### src/rtl/fetch_stage.sv
// Instruction-fetch stage: owns the PC, talks to a variable-latency instruction memory,
// and loads the IF/ID register, with a one-entry skid buffer for words returning under stall.
module fetch_stage #(
    parameter logic [31:0] RESET_PC  = 32'h0000_0000,
    parameter logic [31:0] NOP_INSTR = 32'h0000_0013
) (
    input  logic        clk,
    input  logic        rst,
    input  logic        stall,
    input  logic        redirect_valid,
    input  logic [31:0] redirect_target,
    output logic        imem_req,
    output logic [31:0] imem_addr,
    input  logic        imem_ready,
    input  logic [31:0] imem_rdata,
    output logic        if_id_valid,
    output logic [31:0] if_id_pc,
    output logic [31:0] if_id_pc4,
    output logic [31:0] if_id_instr
);

    typedef enum logic {
        FETCH = 1'b0,
        DRAIN = 1'b1
    } state_t;

    state_t      state, state_n;
    logic [31:0] pc, pc_n;
    logic [31:0] drain_target, drain_target_n;
    logic        buf_valid, buf_valid_n;
    logic [31:0] buf_pc, buf_pc_n;
    logic [31:0] buf_instr, buf_instr_n;
    logic        if_id_valid_n;
    logic [31:0] if_id_pc_n, if_id_instr_n;

    logic        accept;
    logic [31:0] target;
    logic [31:0] pc_plus4;

    assign target    = {redirect_target[31:2], 2'b00};
    assign pc_plus4  = pc + 32'd4;
    // In DRAIN the buffer is always empty, so the request stays up until the stale word lands.
    assign imem_req  = (state == DRAIN) || !buf_valid;
    assign imem_addr = pc;
    assign accept    = imem_req && imem_ready;
    assign if_id_pc4 = if_id_pc + 32'd4;

    // NOTE: every next-state signal gets its hold value first, so no path can infer a latch.
    always_comb begin
        state_n        = state;
        pc_n           = pc;
        drain_target_n = drain_target;
        buf_valid_n    = buf_valid;
        buf_pc_n       = buf_pc;
        buf_instr_n    = buf_instr;
        if_id_valid_n  = if_id_valid;
        if_id_pc_n     = if_id_pc;
        if_id_instr_n  = if_id_instr;

        if (redirect_valid) begin
            if_id_valid_n = 1'b0;
            if_id_instr_n = NOP_INSTR;
            buf_valid_n   = 1'b0;
            if (imem_req && !imem_ready) begin
                // The pending request must complete at its old address before the target is issued.
                state_n        = DRAIN;
                drain_target_n = target;
            end else begin
                state_n = FETCH;
                pc_n    = target;
            end
        end else if (state == DRAIN) begin
            if (accept) begin
                state_n = FETCH;
                pc_n    = drain_target;
            end
            if (!stall) begin
                if_id_valid_n = 1'b0;
                if_id_instr_n = NOP_INSTR;
            end
        end else if (stall) begin
            if (accept) begin
                buf_valid_n = 1'b1;
                buf_pc_n    = pc;
                buf_instr_n = imem_rdata;
                pc_n        = pc_plus4;
            end
        end else if (buf_valid) begin
            if_id_valid_n = 1'b1;
            if_id_pc_n    = buf_pc;
            if_id_instr_n = buf_instr;
            buf_valid_n   = 1'b0;
        end else if (accept) begin
            if_id_valid_n = 1'b1;
            if_id_pc_n    = pc;
            if_id_instr_n = imem_rdata;
            pc_n          = pc_plus4;
        end else begin
            if_id_valid_n = 1'b0;
            if_id_instr_n = NOP_INSTR;
        end
    end

    // NOTE: state registers use non-blocking assignments so every flop samples pre-edge values.
    always_ff @(posedge clk) begin
        if (rst) begin
            state        <= FETCH;
            pc           <= RESET_PC;
            drain_target <= RESET_PC;
            buf_valid    <= 1'b0;
            buf_pc       <= 32'h0;
            buf_instr    <= NOP_INSTR;
            if_id_valid  <= 1'b0;
            if_id_pc     <= 32'h0;
            if_id_instr  <= NOP_INSTR;
        end else begin
            state        <= state_n;
            pc           <= pc_n;
            drain_target <= drain_target_n;
            buf_valid    <= buf_valid_n;
            buf_pc       <= buf_pc_n;
            buf_instr    <= buf_instr_n;
            if_id_valid  <= if_id_valid_n;
            if_id_pc     <= if_id_pc_n;
            if_id_instr  <= if_id_instr_n;
        end
    end

endmodule

### config.mk
export PLATFORM = ihp-sg13g2
export DESIGN_NAME = fetch_stage
export DESIGN_NICKNAME = d
export VERILOG_FILES = /design/src/rtl/fetch_stage.sv
export SDC_FILE = /design/constraint.sdc
export NUM_CORES = 1
export LEC_CHECK = 0
export CAP_MARGIN = 20
export CORE_MARGIN = 20
export CORE_UTILIZATION = 50
export DETAILED_ROUTE_END_ITERATION = 7
export DONT_BUFFER_PORTS = 1
export HOLD_SLACK_MARGIN = 0.02
export PLACE_DENSITY = 0.77
export SLEW_MARGIN = 20
export SYNTH_ARGS = -nofsm -noshare
export SYNTH_HDL_FRONTEND = slang
export SYNTH_SLANG_ARGS = --single-unit
### constraint.sdc
create_clock -name clk -period 1.4 [get_ports clk]
set_input_delay 0.07 -clock clk [delete_from_list [all_inputs] [get_ports clk]]
set_output_delay 0.07 -clock clk [all_outputs]
set_load 0.02 [all_outputs]
==> impl_metrics.py, run 1 <==
metrics = {
    "run_status": {
        "outcome": "finished, violations left",
        "violations": "max-fanout violations, negative setup slack",
    },
    "worst_setup_path": {
        "r2r_cells": 6,
        "arrival_ns": 1.56,
        "worstPathMaxFanout": 5,
        "worstPathRequired_ns": 1.33,
        "r2r_start": "buf_valid",
        "start_kind": "register",
        "critical_path_class": "register to output pin",
        "r2r_slack_ns": 0.05,
        "reg2reg_to": "if_id_instr[8]",
        "worst_setup_path_end_kind": "output pin",
    },
    "min_path": {
        "whs_path_depth": 3,
        "holdPathEnd": "imem_addr[24]",
        "hp-start": "redirect_valid",
        "hp-class": "input pin to register",
    },
    "synth": {
        "synth_top_area_share_pct": 48.85,
        "ys_top_cells_by_count": "250 x nand2_1, 187 x dfrbpq_1, 157 x a21oi_1, 89 x buf_1, 74 x o21ai_1",
        "yosys.area.top_type": "dfrbpq_1",
        "syn_area_per_cell_um2": 15.30,
        "ys_ff_latch": 187,
        "ys.flop_type": "dfrbpq_1",
        "synth_area_leaders": "dfrbpq_1 49%, nand2_1 9.7%, a21oi_1 7.6%",
        "synth_cell_types": 39,
        "synth_area_um2": 18750,
        "synth.most_common_cell": "nand2_1",
        "syn-instance-count": 1226,
        "yosysWarningCount": 1,
        "seq_area_frac_synth_pct": 48.85,
    },
    "timing": {
        "timing.hold.ws_ns": 0.03171,
        "fin_ws_ns": -0.2270,
        "clock_skew_ns": 0.01087,
        "hold_violations": 0,
        "drv_fanout": 5,
        "min_period_ns": 1.627,
        "max_freq_ghz": 0.6146,
        "maxSlewViolCount": 0,
        "finalSetupViolCount": 38,
        "period_share_pct": 116.2,
        "rsz0062_at_grt": "yes",
        "worst_pin_slew_ns": 0.3987,
        "slew_headroom_pct": 84.10,
    },
    "global_route": {
        "grt_usage_pct": 10.18,
        "overflow": 0,
        "grt_max_degree": 150,
        "grt_pass1_vias": 9336,
        "antenna_found_initial": 1,
        "grt_pass1_wl_mm": 65.13,
    },
    "floorplan": {
        "rows": 50,
        "die_y_um": 233.7,
        "initial_utilization_pct": 51.29,
        "fp.dieW_um": 233.7,
        "io_pins": 199,
        "core_region_area_um2": 36560,
        "dieArea_um2": 54600,
        "taps": 0,
    },
    "final_layout": {
        "multi_input_area_um2": 8170,
        "fillers": 1834,
        "fin_nets": 1697,
        "n_antenna_cell": 0,
        "seqCellArea_um2": 9161,
        "drive_above_1_share_pct": 8.216,
        "syn2layout_area_growth_pct": 26.29,
    },
    "pwr": {
        "p_per_area_nw_per_um2": 584.3,
        "ir_drop_v": 0.01298,
        "finalPower_w": 0.01384,
        "leakagePower_nw": 948.6,
    },
    "clock_tree": {
        "clk_pin_slew_ns": 0.03,
        "htree_num_levels": 5,
        "cts.sinks": 187,
        "clk_path_buf_depth": 3,
        "cts_made_buffers": 49,
        "insertion_delay_ns": 0.38,
        "root_buffer": "buf_8",
        "cts_tree": "built",
    },
    "routing": {
        "wirelength_mm": 44.17,
        "drc_errors": 0,
        "avgRoutedWirePerCell_um": 27.08,
        "dr_total_vias": 9734,
        "ant_nets": 0,
        "first_pass_iters": 5,
        "drtIter0Drc": 661,
        "vias_per_cell": 5.968,
    },
    "job": {
        "cap_violations": 0,
    },
    "place": {
        "io_buffer_count": 0,
        "gp_congestion": 0.5483,
        "detailedPlace.worstSlack_ns": -0.008886,
        "hpwl_mm": 31.08,
    },
}
critical path: stages (launching register included):
cell      delay [ns]
dfrbpq_1        0.18
and4_1          0.17
and3_2          0.16
nand4_1         0.11
buf_2           0.13
buf_1           0.10
nor3_2          0.09
xor2_1          0.12
buf_2           0.12
sequential cells by signal, summed over array words and instances, names as in the netlist:
| register | count |
|---|---|
| buf_instr | 32 |
| buf_pc | 30 |
| buf_valid | 1 |
| drain_target | 30 |
| if_id_instr | 32 |
| if_id_pc | 30 |
| if_id_valid | 1 |
| imem_addr | 30 |
| state | 1 |
cells by family (layout without fill, tap and decap cells):
family / count (synthesis) / after routing / synth area share (%)
XOR/XNOR: 30 / 30 / 2.322
other: 2 / 193 / 0.07741
flip-flops: 187 / 187 / 48.85
buffers and inverters: 163 / 377 / 7.905
multiplexers: 9 / 9 / 0.8709
AND/OR/NAND/NOR: 527 / 527 / 23.27
AO/OA/AOI/OAI: 308 / 308 / 16.70
cells in the final DEF, fill, tap and decap left out, types with 13 or more instances in the layout:
cell type | Yosys | routed
a22oi_1 | 16 | 16
dlygate4sd3_1 | 0 | 82
nand3_1 | 22 | 22
nor3_1 | 48 | 45
buf_1 | 89 | 159
buf_16 | 1 | 19
a21o_1 | 13 | 13
o21ai_1 | 74 | 74
inv_1 | 21 | 26
buf_8 | 9 | 43
a21oi_1 | 157 | 156
nor2_1 | 67 | 65
buf_2 | 28 | 46
nand2_1 | 250 | 246
nor2b_1 | 47 | 47
and2_1 | 40 | 38
tiehi | 1 | 187
xnor2_1 | 20 | 20
dfrbpq_1 | 187 | 187
a221oi_1 | 47 | 47
worst max path at each step:
stage / startpoint / endpoint / slack, ns / cells after the start
global placement: buf_valid / drain_target[20] / 0.11 / 8
global route: if_id_pc[5] / if_id_pc4[29] / -0.36 / 8
CTS: if_id_pc[5] / if_id_pc4[31] / -0.23 / 7
finish: if_id_pc[5] / if_id_pc4[29] / -0.23 / 8
detailed placement: state / buf_instr[12] / -0.009 / 8
floorplan: if_id_pc[2] / if_id_pc4[21] / 0.008 / 9
power breakdown:
part           total, W  internal [W]  switching, W
clock network   0.00510       0.00340       0.00169
logic           0.00114      0.000435      0.000708
registers       0.00760       0.00748      0.000121
total            0.0138        0.0113       0.00252
what timing repair did:
action                     4_1_cts  5_1_grt
setup buffers                   13       11
setup endpoints to repair       26       97
gates resized for setup         21       23
hold buffers                    78        7
hold endpoints to repair       187      133
pin swaps                        5       12
final cells by class:
class | count | share of cell area [%]
clock buffers | 49 | 6.352
clock inverters | 5 | 0.1149
inverters | 22 | 0.5133
multi-input cells | 874 | 34.50
flip-flops and latches | 187 | 38.68
tie cells | 193 | 5.915
repair buffers | 301 | 13.92
through the flow:
step	instances	instance area, um^2	util, %	TNS [ns]
2_1_floorplan	1417	20140	-	0
3_3_place_gp	1464	20300	55.51	0
3_5_place_dp	1465	20300	55.53	-0.01856
4_1_cts	1610	23300	63.74	-3.188
5_1_grt	1631	23680	64.77	-5.559
6_report	1631	23680	64.77	-2.903
layer usage:
| layer | track usage, % | vias to the layer above | part of all wire [%] | wire, um |
|---|---|---|---|---|
| Metal3 | 16.50 | 312 | 45 | 19780 |
| Metal2 | 25.01 | 4498 | 51 | 22390 |
| Metal4 | 0.1522 | 0 | 4.5 | 2002 |
| Metal1 | - | 4924 | - | - |
| Metal5 | 0 | - | 0 | 0 |
No activity file was read; power rests on OpenSTA's default activity.
==> inputs of run 2 (changes only) <==
--- a/config.mk
+++ b/config.mk
@@ -6,12 +6,13 @@
 export NUM_CORES = 1
 export LEC_CHECK = 0
 export CAP_MARGIN = 20
-export CORE_MARGIN = 20
-export CORE_UTILIZATION = 50
+export CORE_MARGIN = 24
+export CORE_UTILIZATION = 39
 export DETAILED_ROUTE_END_ITERATION = 7
 export DONT_BUFFER_PORTS = 1
 export HOLD_SLACK_MARGIN = 0.02
-export PLACE_DENSITY = 0.77
+export PLACE_DENSITY = 0.65
+export REMOVE_ABC_BUFFERS = 1
 export SLEW_MARGIN = 20
 export SYNTH_ARGS = -nofsm -noshare
 export SYNTH_HDL_FRONTEND = slang
==> run 2 against run 1 <==
Compared with the run above: critical path type unchanged; non-clock buffer count is 1 higher; via count is 2.8% lower; the flow finishes with violations (negative hold slack, max-fanout violations, negative setup slack); utilization is 15 points lower; critical endpoint is now if_id_pc4[31]; total power is 0.22% lower; count of clock-buffer cells in the layout stayed put.
==> impl_metrics.py, run 2 (synthesized netlist as in run 1, its figures left out) <==
metrics = {
    "run_status": {
        "outcome": "finished, violations left",
        "violations": "negative hold slack, max-fanout violations, negative setup slack",
    },
    "worst_setup_path": {
        "start_kind": "register",
        "worstPathMaxFanout": 6,
        "arrival_ns": 1.58,
        "path_buf_inv": 2,
        "worstPathRequired_ns": 1.33,
        "crit_chain": "and4_1 > and3_2 > nand4_1 > buf_4 > nor4_2 > xor2_1 > buf_2",
        "worst_setup_path_end_kind": "output pin",
        "critical-path-top-delay-family": "simple AND/OR/NAND/NOR gates",
        "critical_path_class": "register to output pin",
        "cpPeakStageDelay_ns": 0.18,
        "slowest_stage": "dfrbpq_1",
    },
    "pwr": {
        "finalPower_w": 0.01381,
        "ir_drop_v": 0.009236,
        "p_per_area_nw_per_um2": 588.3,
        "leakagePower_nw": 1593,
    },
    "clock_tree": {
        "cts.sinks": 187,
        "hold_buffers": 70,
        "clk_pin_slew_ns": 0.03,
        "insertion_delay_ns": 0.37,
        "cts_made_buffers": 49,
        "clk_path_buf_depth": 3,
        "root_buffer": "buf_8",
        "htree_num_levels": 5,
        "cts_tree": "built",
    },
    "final_layout": {
        "drive_above_1_share_pct": 8.211,
        "layout_common_cells": "246 x nand2_1, 187 x dfrbpq_1, 187 x tiehi, 170 x buf_1, 157 x a21oi_1",
        "syn2layout_area_growth_pct": 25.17,
        "post-route-util_pct": 49.77,
        "fillers": 2803,
        "reg_top3": "buf_instr (32), if_id_instr (32)",
        "final_common_cell": "nand2_1",
        "fin_nets": 1698,
        "n_antenna_cell": 0,
    },
    "global_route": {
        "grt_usage_pct": 7.929,
        "overflow": 0,
        "grt_pass1_wl_mm": 66.21,
        "grt_pass1_vias": 9382,
        "grt_max_degree": 150,
        "antenna_found_initial": 0,
    },
    "floorplan": {
        "core_region_area_um2": 47160,
        "dieArea_um2": 71440,
        "io_pins": 199,
        "rows": 57,
        "initial_utilization_pct": 39.76,
        "die_y_um": 267.3,
        "fp.dieW_um": 267.3,
        "taps": 0,
    },
    "timing": {
        "drv_fanout": 1,
        "finalSetupViolCount": 21,
        "clock_skew_ns": 0.005600,
        "fin_ws_ns": -0.2489,
        "setup_tns_ns": -3.102,
        "period_share_pct": 117.8,
        "worst_pin_slew_ns": 0.3142,
        "rsz0062_at_grt": "yes",
        "slew_headroom_pct": 87.47,
        "max_freq_ghz": 0.6065,
        "min_period_ns": 1.649,
        "maxSlewViolCount": 0,
        "hold_violations": 148,
        "timing.hold.ws_ns": -0.2204,
    },
    "place": {
        "detailedPlace.worstSlack_ns": 0.04591,
        "hpwl_mm": 32.85,
        "gp_congestion": 0.5435,
        "io_buffer_count": 0,
    },
    "routing": {
        "avgRoutedWirePerCell_um": 27.42,
        "wirelength_mm": 44.75,
        "dr_total_vias": 9462,
        "drc_errors": 0,
        "ant_nets": 0,
        "vias_per_cell": 5.798,
        "drtIter0Drc": 583,
        "first_pass_iters": 4,
    },
    "job": {
        "cap_violations": 0,
    },
    "min_path": {
        "hp-class": "input pin to register",
    },
}
-- run 2: cell type report --
type | instances | area [um^2] | area share, %
clock buffer | 49 | 1504 | 6.408
tie | 193 | 1401 | 5.968
clock inverter | 5 | 27.22 | 0.1160
multi-input combinational | 874 | 8158 | 34.76
sequential | 187 | 9161 | 39.03
timing repair buffer | 302 | 3099 | 13.20
inverter | 22 | 121.6 | 0.5179
-- run 2: layer usage --
metal / GRT usage (%) / vias up / routed length [um]
Metal4: 0.02389 / 0 / 1271
Metal5: 0 / - / 0
Metal1: - / 4928 / -
Metal2: 19.93 / 4320 / 23850
Metal3: 12.52 / 214 / 19620
-- run 2: stage by stage --
stage	instance area, um^2	std cells
2_1_floorplan	18780	1276
3_3_place_gp	20350	1466
3_5_place_dp	20350	1466
4_1_cts	23140	1599
5_1_grt	23470	1632
6_report	23470	1632
-- run 2: timing repair --
item                       4_1_cts  5_1_grt
setup endpoints to repair       20       59
setup buffers                    9       18
pin swaps                        2        8
hold endpoints to repair       187      138
resized for setup               11       19
-- run 2: worst paths after layout --
kind	startpoint	end	slack, ns	cells past startpoint
worst max-delay path	if_id_pc[9]	if_id_pc4[31]	-0.25	7
worst min-delay path	rst	buf_pc[29]	-0.22	1
worst max register to register	imem_addr[5]	imem_addr[31]	0.11	8
worst min register to register	drain_target[29]	drain_target[29]	0.29	2
-- run 2: power by group --
part	internal, W	switching, W	total (W)
combinational	0.000413	0.000663	0.00108
sequential	0.00748	0.000116	0.00759
clock	0.00340	0.00174	0.00514
==> inputs of run 3 (changes only) <==
--- a/config.mk
+++ b/config.mk
@@ -6,12 +6,13 @@
 export NUM_CORES = 1
 export LEC_CHECK = 0
 export CAP_MARGIN = 20
+export CORE_ASPECT_RATIO = 2
 export CORE_MARGIN = 24
 export CORE_UTILIZATION = 39
 export DETAILED_ROUTE_END_ITERATION = 7
 export DONT_BUFFER_PORTS = 1
 export HOLD_SLACK_MARGIN = 0.02
-export PLACE_DENSITY = 0.65
+export PLACE_DENSITY = 0.64
 export REMOVE_ABC_BUFFERS = 1
 export SLEW_MARGIN = 20
 export SYNTH_ARGS = -nofsm -noshare
==> constraint.sdc (replaced) <==
create_clock -name clk -period 1.4 [get_ports clk]
set_input_delay 0.07 -clock clk [delete_from_list [all_inputs] [get_ports clk]]
set_output_delay 0.07 -clock clk [all_outputs]
set_load 0.1 [all_outputs]
==> run 3 against run 2 <==
Compared with the run above: the run still ends with negative hold slack, max-fanout violations, negative setup slack unresolved; register-to-register slack lost 0.02 ns; combinational power is 61% higher; first-iteration DRC count decreased by 11%; cell area increased by 7.1%; utilization is 3.2 points higher; non-clock buffer count grew 44; global-route usage increased by 0.079 points; sequential cell count stayed put; hold slack improved by 0.12 ns; largest power group unchanged; highest routed layer unchanged.
==> impl_metrics.py, run 3 (synthesized netlist as in run 1, its figures left out) <==
metrics = {
    "place": {
        "io_buffer_count": 0,
        "place_area_um2": 21320,
        "gp_congestion": 0.5682,
        "hpwl_mm": 33.03,
    },
    "global_route": {
        "grt_pass1_wl_mm": 66.05,
        "grt_use_metal3_pct": 11.86,
        "grt_usage_pct": 8.007,
        "overflow": 0,
        "use_metal4_pct": 0.04244,
        "use_metal2_pct": 21.18,
        "grt_pass1_vias": 9117,
        "antenna_found_initial": 1,
        "top_usage_layer": "Metal2",
        "grt_max_degree": 150,
    },
    "routing": {
        "wirelength_mm": 44.29,
        "drtIter0Drc": 516,
        "wl_metal2_mm": 24.63,
        "dr_total_vias": 9427,
        "first_pass_iters": 5,
        "avgRoutedWirePerCell_um": 26.42,
        "wl_metal3_mm": 18.19,
        "vias_per_cell": 5.625,
        "metal4_length_mm": 1.461,
        "drc_errors": 0,
        "ant_nets": 0,
    },
    "final_layout": {
        "drive_above_1_share_pct": 10.14,
        "layout_common_cells": "245 x nand2_1, 187 x tiehi, 186 x dfrbpq_1, 180 x buf_1, 156 x a21oi_1",
        "fin_area_um2": 25130,
        "syn2layout_area_growth_pct": 34.02,
        "seqCellArea_um2": 9163,
        "multi_input_area_um2": 8174,
        "final_common_cell": "nand2_1",
        "fillers": 2702,
        "reg_top3": "buf_instr (32), if_id_instr (32)",
        "post-route-util_pct": 52.94,
        "fin_nets": 1742,
        "n_antenna_cell": 0,
    },
    "worst_setup_path": {
        "critical_path_class": "register to output pin",
        "crit_chain": "and4_1 > and3_1 > buf_8 > nand4_1 > buf_4 > nor4_2 > xor2_1 > buf_8",
        "cpPeakStageDelay_ns": 0.19,
        "r2r_cells": 6,
        "worst_setup_path_end_kind": "output pin",
        "start_kind": "register",
        "r2r_slack_ns": 0.09,
        "cp_common_cell": "buf_8",
        "r2r_start": "imem_addr[4]",
        "arrival_ns": 1.60,
        "worstPathMaxFanout": 5,
        "reg2reg_to": "imem_addr[5]",
        "slowest_stage": "and4_1",
        "worstPathRequired_ns": 1.33,
    },
    "floorplan": {
        "taps": 0,
        "fp.dieW_um": 203.1,
        "rows": 81,
        "core_region_area_um2": 47470,
        "dieArea_um2": 72710,
        "io_pins": 199,
        "initial_utilization_pct": 39.50,
        "die_y_um": 358.1,
    },
    "timing": {
        "drv_fanout": 2,
        "slew_headroom_pct": 77.41,
        "period_share_pct": 119.2,
        "clock_skew_ns": 0.01890,
        "maxSlewViolCount": 0,
        "timing.hold.ws_ns": -0.09711,
        "max_freq_ghz": 0.5993,
        "hold_violations": 96,
        "fin_ws_ns": -0.2687,
        "rsz0062_at_grt": "yes",
        "finalSetupViolCount": 22,
        "worst_pin_slew_ns": 0.5664,
        "min_period_ns": 1.669,
    },
    "pwr": {
        "clkPwrFrac_pct": 43.2,
        "p_per_area_nw_per_um2": 651.8,
        "leakagePower_nw": 1561,
        "p_sw_w": 0.003297,
        "combPwrFrac_pct": 10.6,
        "p_seq_share_pct": 46.2,
        "switching_share_pct": 20.13,
        "ir_drop_v": 0.008945,
        "internal_power_w": 0.01308,
    },
    "clock_tree": {
        "root_buffer": "buf_16",
        "clk_path_buf_depth": 3,
        "clk_pin_slew_ns": 0.02,
        "insertion_delay_ns": 0.31,
        "cts_made_buffers": 49,
        "htree_num_levels": 5,
        "cts.sinks": 187,
        "cts_tree": "built",
    },
    "run_status": {
        "violations": "negative hold slack, max-fanout violations, negative setup slack",
        "outcome": "finished, violations left",
    },
    "min_path": {
        "whs_path_depth": 1,
        "hp-start": "rst",
        "holdPathEnd": "imem_addr[24]",
        "hp-class": "input pin to register",
    },
    "job": {
        "cap_violations": 0,
    },
}
-- run 3: cell count changes in the layout (fill, tap and decap cells not counted), moves of 2 or more --
cell,change
buf_4,+5
buf_16,+34
buf_1,+10
nor3_1,-2
and3_2,-2
dlygate4sd3_1,+2
and3_1,+2
nor3_2,+2
buf_2,-6
-- run 3: worst max path at each step --
stage	start	to	slack (ns)	depth (start not counted)
3_5_place_dp	if_id_pc[5]	if_id_pc4[31]	-0.006	8
6_report	if_id_pc[2]	if_id_pc4[31]	-0.27	8
2_1_floorplan	state	buf_instr[0]	-2.18	5
3_3_place_gp	imem_addr[11]	imem_addr[28]	0.06	5
5_1_grt	if_id_pc[2]	if_id_pc4[31]	-0.37	8
4_1_cts	if_id_pc[5]	if_id_pc4[31]	-0.32	8
-- run 3: metrics by stage --
step	std cells	setup TNS (ns)	setup slack (ns)	total power, W
2_1_floorplan	1276	-297.32	-2.176	0.008729
3_3_place_gp	1526	0	0.06055	0.009133
3_5_place_dp	1526	-0.005560	-0.005560	0.009155
4_1_cts	1655	-4.594	-0.3205	0.01641
5_1_grt	1676	-6.140	-0.3735	0.01683
6_report	1676	-3.571	-0.2687	0.01638
-- run 3: area by class of cell --
class,count,share of cell area (%)
multi-input combinational,874,32.52
timing repair buffer,346,16.01
inverter,22,0.4837
tie,193,5.574
clock inverter,5,0.1083
clock buffer,49,8.844
sequential,187,36.46
-- run 3: power groups by stage --
| stage | clock [W] | combinational (W) | sequential, W |
|---|---|---|---|
| finish | 0.00707 | 0.00174 | 0.00757 |
| global route | 0.00737 | 0.00188 | 0.00758 |
| CTS | 0.00713 | 0.00171 | 0.00757 |
| detailed placement | 0 | 0.00154 | 0.00762 |
| global placement | 0 | 0.00152 | 0.00761 |
| floorplan | 0 | 0.000644 | 0.00809 |
-- run 3: timing repair --
item                                    4_1_cts  5_1_grt
hold buffers                                 69        4
hold endpoints to repair                    181       45
pin swaps                                     3       12
endpoints found under the setup margin       29       83
setup buffers                                 6        5
gates resized for setup                      20       18
-- run 3: critical path, delay by kind of cell, from the launching register on --
kind	cells	cell delay [ns]
AND/OR/NAND/NOR	4	0.57
buffers and inverters	3	0.35
XOR/XNOR	1	0.19
flip-flops	1	0.18
-- run 3: routing by layer --
layer | vias to the layer above | part of all wire (%)
Metal4 | 0 | 3.3
Metal1 | 5016 | -
Metal2 | 4197 | 56
Metal3 | 214 | 41
Metal5 | - | 0
